<file path="src/rtl/nn_pkg.sv">
// -----------------------------------------------------------------------------
// nn_pkg
// Shared constants for the small CNN pipeline: pixel width, conv output map
// dimensions, lane count of the pooling stage and the argmax window-position
// encoding. The encoding is {row, col} inside a 2x2 window, so bit 1 is the
// row bit and bit 0 is the column bit.
// -----------------------------------------------------------------------------
package nn_pkg;

    localparam int DATA_W     = 8;
    localparam int CONV_OUT_W = 6;
    localparam int CONV_OUT_H = 6;
    localparam int NUM_LANES  = 2;

    localparam logic [1:0] TL = 2'd0;
    localparam logic [1:0] TR = 2'd1;
    localparam logic [1:0] BL = 2'd2;
    localparam logic [1:0] BR = 2'd3;

endpackage

</file>
<file path="src/rtl/max2_unit.sv">
// -----------------------------------------------------------------------------
// max2_unit
// Unsigned two-input max with a tag that follows the winner.
// b only wins on a strict '>', so a tie keeps a (the earlier pixel).
// Ports:
//   a, b          in   DATA_W  operands (a is the earlier / preferred one)
//   a_tag, b_tag  in   TAG_W   tags travelling with a and b
//   max           out  DATA_W  larger operand
//   win_tag       out  TAG_W   tag of the selected operand
// -----------------------------------------------------------------------------
module max2_unit #(
    parameter int DATA_W = 8,
    parameter int TAG_W  = 1
) (
    input  logic [DATA_W-1:0] a,
    input  logic [DATA_W-1:0] b,
    input  logic [TAG_W-1:0]  a_tag,
    input  logic [TAG_W-1:0]  b_tag,
    output logic [DATA_W-1:0] max,
    output logic [TAG_W-1:0]  win_tag
);

    logic b_wins;

    assign b_wins  = (b > a);
    assign max     = b_wins ? b : a;
    assign win_tag = b_wins ? b_tag : a_tag;

endmodule

</file>
<file path="src/rtl/maxpool2x2_stream.sv">
// -----------------------------------------------------------------------------
// maxpool2x2_stream
// Streaming 2x2 / stride-2 max-pool over raster-ordered feature maps, two
// channels in parallel. A horizontal max of each pixel pair is formed on odd
// columns; on even rows it is parked in a half-width line buffer, on odd rows
// it is combined with the parked value and registered as the pooled pixel.
//
// Optional feature: define MAXPOOL_ARGMAX_EN to add argmax_0/argmax_1, the
// winning window position (TL=0, TR=1, BL=2, BR=3, ties -> lowest position).
//
// Ports:
//   clk                          in   clock, all state on rising edge
//   reset                        in   synchronous, active-high
//   input_data_0/1               in   DATA_W pixel per channel
//   input_valid                  in   beat qualifier (gaps allowed)
//   output_data_0/1              out  DATA_W pooled pixel per channel (held)
//   output_valid                 out  one-cycle pulse per pooled pixel
//   out_index                    out  raster index of the pooled pixel
//   frame_done                   out  pulses with the last pooled pixel
//   argmax_0/1 (ARGMAX only)     out  2-bit winning position per channel
// -----------------------------------------------------------------------------
module maxpool2x2_stream #(
    parameter  int DATA_W = nn_pkg::DATA_W,
    parameter  int IN_W   = nn_pkg::CONV_OUT_W,
    parameter  int IN_H   = nn_pkg::CONV_OUT_H,
    localparam int OUT_N  = IN_W * IN_H / 4,
    localparam int IDX_W  = (OUT_N > 1) ? $clog2(OUT_N) : 1
) (
    input  logic              clk,
    input  logic              reset,
    input  logic [DATA_W-1:0] input_data_0,
    input  logic [DATA_W-1:0] input_data_1,
    input  logic              input_valid,
    output logic [DATA_W-1:0] output_data_0,
    output logic [DATA_W-1:0] output_data_1,
    output logic              output_valid,
    output logic [IDX_W-1:0]  out_index,
    output logic              frame_done
`ifdef MAXPOOL_ARGMAX_EN
    ,
    output logic [1:0]        argmax_0,
    output logic [1:0]        argmax_1
`endif
);

    import nn_pkg::*;

    localparam int LANES    = NUM_LANES;
    localparam int HALF_W   = IN_W / 2;
    localparam int COL_W    = (IN_W > 1) ? $clog2(IN_W) : 1;
    localparam int ROW_W    = (IN_H > 1) ? $clog2(IN_H) : 1;
    localparam int LB_AW    = (HALF_W > 1) ? $clog2(HALF_W) : 1;
    localparam int LAST_IDX = OUT_N - 1;

    if ((IN_W % 2) != 0 || IN_W < 2) begin : g_bad_w
        $error("maxpool2x2_stream: IN_W must be even and non-zero");
    end
    if ((IN_H % 2) != 0 || IN_H < 2) begin : g_bad_h
        $error("maxpool2x2_stream: IN_H must be even and non-zero");
    end

    logic [COL_W-1:0] col;
    logic [ROW_W-1:0] row;
    logic [LB_AW-1:0] lb_addr;
    logic [IDX_W-1:0] cur_idx;

    logic [LANES-1:0][DATA_W-1:0]             in_lane;
    logic [LANES-1:0][DATA_W-1:0]             hold;
    logic [LANES-1:0][DATA_W-1:0]             hmax;
    logic [LANES-1:0][DATA_W-1:0]             lb_rd;
    logic [LANES-1:0][DATA_W-1:0]             pooled;
    logic [LANES-1:0][HALF_W-1:0][DATA_W-1:0] linebuf;

`ifdef MAXPOOL_ARGMAX_EN
    logic [LANES-1:0]             htag;
    logic [LANES-1:0]             lb_tag_rd;
    logic [LANES-1:0][1:0]        vtag;
    logic [LANES-1:0][HALF_W-1:0] lb_tag;
`else
    logic [LANES-1:0][1:0]        tag_unused;
`endif

    assign in_lane[0] = input_data_0;
    assign in_lane[1] = input_data_1;
    assign lb_addr    = LB_AW'(col >> 1);
    assign cur_idx    = IDX_W'((int'(row) >> 1) * HALF_W + (int'(col) >> 1));

    for (genvar l = 0; l < LANES; l++) begin : g_lane
        assign lb_rd[l] = linebuf[l][lb_addr];
`ifdef MAXPOOL_ARGMAX_EN
        // Held pixel is always the left column (tag 0), the live one the right.
        assign lb_tag_rd[l] = lb_tag[l][lb_addr];
        max2_unit #(.DATA_W(DATA_W), .TAG_W(1)) u_hmax (
            .a(hold[l]), .b(in_lane[l]), .a_tag(1'b0), .b_tag(1'b1),
            .max(hmax[l]), .win_tag(htag[l])
        );
        // Top row value is the earlier one, so vertical ties stay on top.
        max2_unit #(.DATA_W(DATA_W), .TAG_W(2)) u_vmax (
            .a(lb_rd[l]), .b(hmax[l]),
            .a_tag({TL[1], lb_tag_rd[l]}), .b_tag({BL[1], htag[l]}),
            .max(pooled[l]), .win_tag(vtag[l])
        );
`else
        max2_unit #(.DATA_W(DATA_W), .TAG_W(1)) u_hmax (
            .a(hold[l]), .b(in_lane[l]), .a_tag(1'b0), .b_tag(1'b0),
            .max(hmax[l]), .win_tag(tag_unused[l][0])
        );
        max2_unit #(.DATA_W(DATA_W), .TAG_W(1)) u_vmax (
            .a(lb_rd[l]), .b(hmax[l]), .a_tag(1'b0), .b_tag(1'b0),
            .max(pooled[l]), .win_tag(tag_unused[l][1])
        );
`endif
    end

    always_ff @(posedge clk) begin
        if (reset) begin
            col           <= '0;
            row           <= '0;
            hold          <= '0;
            linebuf       <= '0;
            output_data_0 <= '0;
            output_data_1 <= '0;
            output_valid  <= 1'b0;
            out_index     <= '0;
            frame_done    <= 1'b0;
`ifdef MAXPOOL_ARGMAX_EN
            lb_tag        <= '0;
            argmax_0      <= '0;
            argmax_1      <= '0;
`endif
        end else begin
            output_valid <= 1'b0;
            frame_done   <= 1'b0;
            if (input_valid) begin
                // Raster counters; frames run back-to-back with no idle beat.
                if (col == COL_W'(IN_W - 1)) begin
                    col <= '0;
                    row <= (row == ROW_W'(IN_H - 1)) ? '0 : row + 1'b1;
                end else begin
                    col <= col + 1'b1;
                end

                if (!col[0]) begin
                    hold <= in_lane;
                end else if (!row[0]) begin
                    for (int l = 0; l < LANES; l++) begin
                        linebuf[l][lb_addr] <= hmax[l];
`ifdef MAXPOOL_ARGMAX_EN
                        lb_tag[l][lb_addr]  <= htag[l];
`endif
                    end
                end else begin
                    // Bottom-right pixel of a window: emit the pooled result.
                    output_data_0 <= pooled[0];
                    output_data_1 <= pooled[1];
                    output_valid  <= 1'b1;
                    out_index     <= cur_idx;
                    frame_done    <= (cur_idx == IDX_W'(LAST_IDX));
`ifdef MAXPOOL_ARGMAX_EN
                    argmax_0      <= vtag[0];
                    argmax_1      <= vtag[1];
`endif
                end
            end
        end
    end

endmodule

</file>
<file path="config.mk">
export PLATFORM = asap7
export DESIGN_NAME = maxpool2x2_stream
export DESIGN_NICKNAME = d
export VERILOG_FILES = /design/src/rtl/nn_pkg.sv /design/src/rtl/max2_unit.sv /design/src/rtl/maxpool2x2_stream.sv
export SDC_FILE = /design/constraint.sdc
export NUM_CORES = 1
export LEC_CHECK = 0
export BUFFER_PORTS_ARGS = -buffer_cell BUFx3_ASAP7_75t_R
export CAP_MARGIN = 20
export CORE_MARGIN = 1.2
export CORE_UTILIZATION = 40
export CORNER = BC
export DETAILED_ROUTE_END_ITERATION = 16
export PLACE_DENSITY = 0.62
export SETUP_SLACK_MARGIN = 10.0
export SLEW_MARGIN = 15
export SYNTH_ARGS = -nofsm -noshare
export SYNTH_HDL_FRONTEND = slang
export SYNTH_SLANG_ARGS = --single-unit
</file>
<file path="constraint.sdc">
# times in ps, capacitances in fF
create_clock -name clk -period 390 [get_ports clk]
set_input_delay 78 -clock clk [delete_from_list [all_inputs] [get_ports clk]]
set_output_delay 78 -clock clk [all_outputs]
set_load 1 [all_outputs]
</file>
==> results of run 1 <==
[critical path, cell delays in order (launching register included)]
cell      delay [ps]
DFFHQNx1          68
XOR2x2            36
AND4x1            28
AND2x2            24
AO21x1            34
AO21x1            23
BUFx3             17
OA221x2           18
NOR3x1            21
AOI21x1           38
AOI211x1          29
OAI22x1           13
[cell usage in the layout, fill, tap and decap left out, types with 2 or more instances in the layout]
cell type,n
OA22x2,7
BUFx4,9
OA211x2,88
INVx1,70
DFFHQNx1,91
AOI221x1,2
AO32x1,2
MAJx2,6
AO31x2,2
AO22x1,9
AND2x2,31
AND4x1,18
AOI211x1,10
AND5x1,7
OAI21x1,4
AO221x1,10
XNOR2x2,9
AOI22x1,6
AO21x1,31
OA221x2,2
AND3x1,17
OR4x1,5
NOR2x1,17
OA21x2,12
BUFx12,3
BUFx3,59
OAI22x1,13
NAND2x1,90
XOR2x2,19
OR2x2,11
AOI21x1,10
XNOR2x1,4
OR3x1,13
AO211x2,7
[how the worst max path moves through the flow]
stage,startpoint,to,slack [ps]
2_1_floorplan,input_data_0[4],output_data_0[2]$_SDFFE_PP0P_,22
3_3_place_gp,input_data_1[7],output_data_1[3]$_SDFFE_PP0P_,14
3_5_place_dp,input_data_0[5],output_data_0[2]$_SDFFE_PP0P_,9
4_1_cts,hold[4]$_SDFFE_PP0P_,output_data_0[2]$_SDFFE_PP0P_,25
5_1_grt,hold[5]$_SDFFE_PP0P_,output_data_0[2]$_SDFFE_PP0P_,11
6_report,hold[5]$_SDFFE_PP0P_,output_data_0[2]$_SDFFE_PP0P_,22
[through the flow]
step / instances / hold WS (ps)
2_1_floorplan: 675 / 34.5
3_3_place_gp: 794 / 35.6
3_5_place_dp: 794 / 36.1
4_1_cts: 810 / 36.1
5_1_grt: 810 / 37.4
6_report: 810 / 35.8
[logic make-up (layout without fill, tap and decap cells)]
logic type	after synthesis	after routing	share of synthesized area [%]
adder cells (fa/ha/maj)	6	6	0.909
buffers and inverters	116	145	8.05
flip-flops	92	92	31.0
XOR/XNOR	32	32	6.00
AO/OA/AOI/OAI	217	217	31.8
AND/OR/NAND/NOR	212	212	22.2
[state kept, by name (all words and copies together), names as in the netlist]
signal	flops
output_data_0	8
row	3
output_valid	1
output_data_1	8
hold	16
frame_done	1
col	3
out_index	4
linebuf	48
[Yosys cell counts, types with 4 or more instances]
cell type  count  share of area (%)
OA21x2        12                1.4
OAI22x1       13                2.2
INVx1         70                3.5
DFFHQNx1      92                 31
BUFx3          5               0.51
NAND2x1       90                9.1
AO21x1        31                3.1
XNOR2x2        9                1.7
AND4x1        18                2.1
OR3x1         13                1.3
AND3x1        17                1.7
AOI21x1       10                1.3
OAI21x1        4               0.54
BUFx2         34                2.9
AO221x1       10                1.7
AOI22x1        6                1.0
AO211x2        7                1.9
BUFx6f         6                1.0
NOR2x1        17                1.7
OA211x2       88                 12
XOR2x2        19                3.5
OR2x2         11                1.1
XNOR2x1        4               0.81
OA22x2         7                1.2
AOI211x1      10                2.0
MAJx2          6               0.91
AND5x1         7               0.94
AO22x1         9                1.4
OR4x1          5               0.59
AND2x2        31                3.1
[power by group]
group,internal [W],switching [W],leakage [nW],total [W]
registers,0.000367,0.0000148,15.1,0.000382
clock network,0.000149,0.000129,2.05,0.000278
logic,0.000135,0.000138,43.0,0.000273
[area by class of cell]
cell class                 count  area (um^2)
inverter                      70         3.06
timing repair buffer          59         5.16
clock buffer                  14         2.13
clock inverter                 2        0.219
multi-input combinational    467         52.8
fill                        1056          116
tap                          106         3.09
sequential                    92         26.8
[layer usage]
layer | vias to the layer above | wire length (um) | track usage [%]
M4 | 46 | 135 | 1.26
M7 | - | 0 | 0
M6 | 0 | 0 | 0
M2 | 3484 | 748 | 17.8
M3 | 319 | 837 | 13.8
M1 | 2453 | - | -
M5 | 0 | 41 | 2.00
==> impl_metrics.tcl, run 1 <==
set metrics [dict create \
    routed_wl_um 1760 \
    hp-class "flop to flop" \
    firstDrtPassIters 4 \
    async_flop_share_pct 0 \
    min-delay-start "output_data_0[0]$_SDFFE_PP0P_" \
    dieArea_um2 293 \
    r2r-end "output_data_0[2]$_SDFFE_PP0P_" \
    grt_max_degree 74 \
    cts_setup_buffers 0 \
    post_dp_cell_area_um2 90.9 \
    root_buffer "BUFx4" \
    core_region_area_um2 209 \
    max-cap-violations 0 \
    setup_violations 0 \
    cts.reportedPaths.clkPinSlew_ps 21 \
    holdPathStages 1 \
    drive_gt1_share_pct 38.6 \
    gr-total-overflow 0 \
    period_share_pct 94.3 \
    cts_tree "done" \
    die_x_um 17.1 \
    drt_iter0_drc 165 \
    gp_congestion 0.561 \
    total_power_w 0.000933 \
    endpoint_kind "flop" \
    finalHoldViolCount 0 \
    r2r_cells 11 \
    clkSinkCount 92 \
    port_buffers 40 \
    final_cell_area_um2 93.3 \
    syn_inst 675 \
    whs_endpoint "output_data_0[0]$_SDFFE_PP0P_" \
    grt_pass1_wl_um 2810 \
    synth_area_um2 86.6 \
    worstMarginPinSlew_ps 175 \
    die_h_um 17.1 \
    path_class "flop to flop" \
    initial_core_util_pct 41.3 \
    cp.required_ps 426 \
    max-slew-margin-rel_pct 45.3 \
    diodes 0 \
    insertion_delay_ps 50 \
    yosys_register_bits 92 \
    ir_drop_mv 2.47 \
    yosys_warnings 1 \
    cts_buffers 9 \
    outcome "finished clean" \
    syn_nets 694 \
    ctsHoldBuffers 0 \
    post_synth_num_cell_types 40 \
    route.detailed.drc 0 \
    via_per_inst 7.78 \
    final_util_pct 44.5 \
    first_global_vias 5630 \
    drv_slew 0 \
    dp_hpwl_um 1270 \
    ys_seq_area_share_pct 31.0 \
    ant_nets 0 \
    min_period_ps 368 \
    startpoint_type "flop" \
    fin_ws_ps 22.4 \
    p_leak_nw 60.2 \
    crit_arrival_ps 404 \
    track_usage_pct 7.17 \
    power_density_mw_per_mm2 10000 \
    wl_per_cell_um 2.18 \
    rsz0062_at_grt "no" \
    crit_path_max_fanout 10 \
    nNetsFinal 718 \
    post_cts_resized 0 \
    io_pins 41 \
    clockBufferDepth 2 \
    r2r_setup_slack_ps 22 \
    synth.avg_cell_area_um2 0.128 \
    worstReg2RegStart "hold[5]$_SDFFE_PP0P_" \
    area_growth_pct 7.75 \
    max_freq_mhz 2720 \
    vias 6302 \
    fin_worst_skew_ps 4.28 \
    synthFlopType "DFFHQNx1" \
    tns_ps 0 \
    pre_cts_ws_ps 9.28 \
    placementRows 53 \
    h-tree-depth 3 \
]
(Power assumes the default switching activity.)
==> inputs of run 2 (changes only) <==
--- a/config.mk
+++ b/config.mk
@@ -5,13 +5,13 @@
 export SDC_FILE = /design/constraint.sdc
 export NUM_CORES = 1
 export LEC_CHECK = 0
-export BUFFER_PORTS_ARGS = -buffer_cell BUFx3_ASAP7_75t_R
 export CAP_MARGIN = 20
 export CORE_MARGIN = 1.2
 export CORE_UTILIZATION = 40
 export CORNER = BC
 export DETAILED_ROUTE_END_ITERATION = 16
-export PLACE_DENSITY = 0.62
+export DONT_BUFFER_PORTS = 1
+export PLACE_DENSITY = 0.6
 export SETUP_SLACK_MARGIN = 10.0
 export SLEW_MARGIN = 15
 export SYNTH_ARGS = -nofsm -noshare
==> run 2 against run 1 <==
  * Via count down 2.1%
  * Clock power down 13%
  * Routed wire length up 1.8%
  * Register-to-register slack about the same
  * Final area down 4.9%
  * Final cell count down 5.9%
  * Die area unchanged
  * Core utilization down 2.2 points
  * Critical endpoint is now output_data_0[6]$_SDFFE_PP0P_
  * Largest power group unchanged
==> impl_metrics.tcl, run 2 (synthesized netlist as in run 1, its figures left out) <==
set metrics [dict create \
    hp-class "primary input to flop" \
    min_period_ps 366 \
    die_x_um 17.1 \
    worstMarginPinSlew_ps 167 \
    cts_tree "done" \
    post_dp_cell_area_um2 86.8 \
    max-cap-violations 0 \
    io_pins 41 \
    cp_common_cell "AO21x1" \
    route.detailed.drc 0 \
    first_global_vias 5536 \
    fin_ws_ps 23.6 \
    track_usage_pct 7.28 \
    grt_max_degree 74 \
    h-tree-depth 3 \
    via_per_inst 8.10 \
    tns_ps 0 \
    drt_iter0_drc 175 \
    diodes 0 \
    gr-total-overflow 0 \
    routed_wl_um 1790 \
    path_class "flop to flop" \
    die_h_um 17.1 \
    total_power_w 0.000878 \
    root_buffer "BUFx4" \
    ant_nets 0 \
    vias 6171 \
    layout_common_cells "92 x DFFHQNx1, 90 x NAND2x1, 88 x OA211x2" \
    post_cts_resized 0 \
    holdPathStages 1 \
    outcome "finished clean" \
    cts_setup_buffers 0 \
    regArea_um2 26.8 \
    r2r_cells 10 \
    p_leak_nw 55.9 \
    ctsHoldBuffers 0 \
    core_region_area_um2 209 \
    final_common_cell "DFFHQNx1" \
    cp.required_ps 426 \
    path_cells "XOR2x2, AND4x1, AND2x2, AO21x1, AO21x1, AOI211x1, NOR3x1, AOI21x1, OA21x2, AOI221x1" \
    final_cell_area_um2 88.7 \
    finalHoldViolCount 0 \
    dr_wl_m3_um 840 \
    multiInputGateArea_um2 52.8 \
    insertion_delay_ps 49 \
    gp_congestion 0.557 \
    cts_buffers 9 \
    max-slew-margin-rel_pct 47.9 \
    cp_slowest_stage_delay_ps 66 \
    initial_core_util_pct 41.3 \
    clockBufferDepth 2 \
    crit_path_max_fanout 10 \
    top_regs "linebuf: 48 flops, hold: 16 flops" \
    largest-register "linebuf" \
    dieArea_um2 293 \
    firstDrtPassIters 4 \
    grt_pass1_wl_um 2820 \
    setup_violations 0 \
    cp_num_cells 10 \
    wl_m4_um 129 \
    area_growth_pct 2.48 \
    cp_num_buf_inv 0 \
    max_freq_mhz 2730 \
    dp_hpwl_um 1280 \
    slowest_stage "DFFHQNx1" \
    nNetsFinal 671 \
    port_buffers 0 \
    critPathTopFamily "compound AO/OA/AOI/OAI gates" \
    clkSinkCount 92 \
    nFillCells 1040 \
    startpoint_type "flop" \
    endpoint_kind "flop" \
    hold_slack_ps 22.8 \
    drv_slew 0 \
    crit_arrival_ps 402 \
    pre_cts_ws_ps 20.4 \
    wl_per_cell_um 2.35 \
    placementRows 53 \
    rsz0062_at_grt "no" \
    drive_gt1_share_pct 34.0 \
    fin_worst_skew_ps 3.59 \
    cts.reportedPaths.clkPinSlew_ps 21 \
    ir_drop_mv 2.17 \
    largest_register_ffs 48 \
    power_density_mw_per_mm2 9890 \
    wl_m2_um 778 \
    period_share_pct 94.0 \
]
-- run 2: layout make-up --
| type | instances | area share (%) |
|---|---|---|
| clock buffer | 13 | 1.96 |
| clock inverter | 2 | 0.197 |
| inverter | 70 | 3.45 |
| multi-input combinational | 467 | 59.5 |
| sequential | 92 | 30.2 |
| tap | 106 | 3.48 |
| timing repair buffer | 12 | 1.18 |
-- run 2: per-stage QoR --
step	utilization [%]	instances
after floorplan	-	675
after global placement	41.5	747
after detailed placement	41.5	747
after CTS	42.4	762
after global routing	42.4	762
final	42.4	762
-- run 2: worst register-to-register path, stage delays in order (launching register included) --
cell	delay, ps
DFFHQNx1	66
XOR2x2	36
AND4x1	28
AND2x2	24
AO21x1	34
AO21x1	39
AOI211x1	28
NOR3x1	26
AOI21x1	35
OA21x2	27
AOI221x1	11
-- run 2: path summary, 6_finish.rpt --
check / slack, ps / start / to
setup / recovery: 24 / hold[5]$_SDFFE_PP0P_ / output_data_0[6]$_SDFFE_PP0P_
setup reg to reg: 24 / hold[5]$_SDFFE_PP0P_ / output_data_0[6]$_SDFFE_PP0P_
hold / removal: 23 / reset / row[2]$_SDFFE_PP0P_
hold reg to reg: 36 / output_data_0[1]$_SDFFE_PP0P_ / output_data_0[1]$_SDFFE_PP0P_
-- run 2: power by group --
part	internal, W	leakage (nW)	switching, W
registers	0.000367	15.1	0.0000137
clock network	0.000117	1.59	0.000126
logic	0.000124	39.2	0.000131
total	0.000607	55.9	0.000270
-- run 2: routing by layer --
metal | vias to the layer above | part of all wire [%] | track usage (%)
M3 | 313 | 47 | 13.9
M1 | 2358 | - | -
M6 | 0 | 0 | 0
M7 | - | 0 | 0
M5 | 0 | 2.5 | 2.05
M4 | 44 | 7.2 | 1.68
M2 | 3456 | 43 | 17.8
==> inputs of run 3 (changes only) <==
--- a/config.mk
+++ b/config.mk
@@ -5,10 +5,13 @@
 export SDC_FILE = /design/constraint.sdc
 export NUM_CORES = 1
 export LEC_CHECK = 0
+export ABC_CLOCK_PERIOD_IN_PS = 390
 export CAP_MARGIN = 20
+export CORE_ASPECT_RATIO = 0.7
 export CORE_MARGIN = 1.2
 export CORE_UTILIZATION = 40
 export CORNER = BC
+export CTS_CLUSTER_DIAMETER = 50
 export DETAILED_ROUTE_END_ITERATION = 16
 export DONT_BUFFER_PORTS = 1
 export PLACE_DENSITY = 0.6
==> run 3 against run 2 <==
  * Count of clock-buffer cells in the layout unchanged
  * Final area shrank 0.85%
  * Largest cell class unchanged
  * Final cell count down 2.1%
  * Register-to-register slack improved by 3 ps
==> impl_metrics.tcl, run 3 (synthesized netlist as in run 1, its figures left out) <==
set metrics [dict create \
    final_common_cell "DFFHQNx1" \
    power_density_mw_per_mm2 9640 \
    fin_worst_skew_ps 3.43 \
    post_cts_resized 0 \
    min_period_ps 363 \
    total_power_w 0.000848 \
    setup_violations 0 \
    startpoint "hold[4]$_SDFFE_PP0P_" \
    area_growth_pct 1.60 \
    period_share_pct 93.1 \
    grt_max_degree 74 \
    via_per_inst 8.32 \
    top_regs "linebuf: 48 flops, hold: 16 flops" \
    drt_iter0_drc 188 \
    track_usage_pct 7.53 \
    endpoint_kind "flop" \
    min-delay-start "reset" \
    diodes 0 \
    insertion_delay_ps 49 \
    drive_gt1_share_pct 34.0 \
    nNetsFinal 672 \
    port_buffers 0 \
    wl_per_cell_um 2.47 \
    die_x_um 20.0 \
    worstMarginPinSlew_ps 167 \
    clkSinkCount 92 \
    r2r-end "output_data_0[2]$_SDFFE_PP0P_" \
    cts_buffers 9 \
    finalHoldViolCount 0 \
    ir_drop_mv 2.22 \
    ctsHoldBuffers 0 \
    max-cap-violations 0 \
    dp_hpwl_um 1320 \
    routed_wl_um 1840 \
    crit_arrival_ps 400 \
    core_region_area_um2 213 \
    gp_congestion 0.561 \
    endpoint "output_data_0[2]$_SDFFE_PP0P_" \
    io_pins 41 \
    grt_pass1_wl_um 2830 \
    final_cell_area_um2 88.0 \
    layout_common_cells "92 x DFFHQNx1, 90 x NAND2x1, 88 x OA211x2" \
    clockBufferDepth 2 \
    dieArea_um2 294 \
    hp-class "primary input to flop" \
    r2r_setup_slack_ps 27 \
    outcome "finished clean" \
    die_h_um 14.7 \
    worstReg2RegStart "hold[4]$_SDFFE_PP0P_" \
    path_class "flop to flop" \
    gr-total-overflow 0 \
    cts_setup_buffers 0 \
    cts_tree "done" \
    crit_path_max_fanout 10 \
    placementRows 45 \
    cts.reportedPaths.clkPinSlew_ps 21 \
    post_dp_cell_area_um2 86.4 \
    firstDrtPassIters 4 \
    tns_ps 0 \
    route.detailed.drc 0 \
    rsz0062_at_grt "no" \
    h-tree-depth 3 \
    first_global_vias 5317 \
    cp.required_ps 427 \
    largest_register_ffs 48 \
    r2r_cells 11 \
    vias 6209 \
    ant_nets 0 \
    max-slew-margin-rel_pct 47.7 \
    largest-register "linebuf" \
    drv_slew 0 \
    startpoint_type "flop" \
    initial_core_util_pct 40.7 \
    root_buffer "BUFx4" \
    hold_slack_ps 21.0 \
    max_freq_mhz 2750 \
    p_leak_nw 55.5 \
]
## run 3: changes by cell type in the layout (fill, tap and decap cells not counted)
cell,previous run,this run
BUFx2,2,1
BUFx3,12,13
BUFx4f,0,2
INVx5,1,0
BUFx24,1,0
## run 3: area by class of cell
class | count | area (um^2)
Clock buffer | 13 | 1.46
Clock inverter | 1 | 0.0729
Fill cell | 999 | 125
Inverter | 70 | 3.06
Multi-Input combinational cell | 467 | 52.8
Sequential cell | 92 | 26.8
Tap cell | 90 | 2.62
Timing Repair Buffer | 13 | 1.14
## run 3: worst max-delay path, stage by stage, from the launching register on
cell	delay, ps
DFFHQNx1	53
BUFx3	24
AOI22x1	9
OR4x1	38
AND2x2	25
AO21x1	34
AO21x1	38
AOI211x1	23
NOR3x1	25
AOI21x1	36
AOI211x1	29
OAI22x1	13
## run 3: worst min-delay path by stage
stage | to | slack (ps) | depth (start not counted)
after floorplan | output_data_0[0]$_SDFFE_PP0P_ | 34 | 1
after global placement | output_data_0[3]$_SDFFE_PP0P_ | 36 | 1
after detailed placement | output_data_0[0]$_SDFFE_PP0P_ | 36 | 1
after CTS | row[2]$_SDFFE_PP0P_ | 21 | 1
after global routing | row[2]$_SDFFE_PP0P_ | 19 | 1
final | row[2]$_SDFFE_PP0P_ | 21 | 1
## run 3: report_power, final
| group | leakage [nW] | total (W) | internal [W] | switching, W |
|---|---|---|---|---|
| Combinational | 39.3 | 0.000256 | 0.000124 | 0.000132 |
| Clock | 1.18 | 0.000211 | 0.0000895 | 0.000121 |
| Sequential | 15.1 | 0.000381 | 0.000367 | 0.0000134 |
| Total | 55.5 | 0.000848 | 0.000581 | 0.000267 |
## run 3: through the flow
step | setup slack [ps] | cells | util, %
after floorplan | 22.3 | 675 | -
after global placement | 23.6 | 732 | 40.7
after detailed placement | 22.3 | 732 | 40.7
after CTS | 28.0 | 746 | 41.4
after global routing | 15.0 | 746 | 41.4
final | 26.9 | 746 | 41.4
## run 3: metal layers
layer | GRT usage [%] | routed length (um) | vias up
M6 | 0 | 0 | 0
M3 | 12.7 | 754 | 399
M4 | 2.60 | 190 | 39
M5 | 1.50 | 38 | 0
M2 | 19.9 | 858 | 3411
M7 | 0 | 0 | -
M1 | - | - | 2360
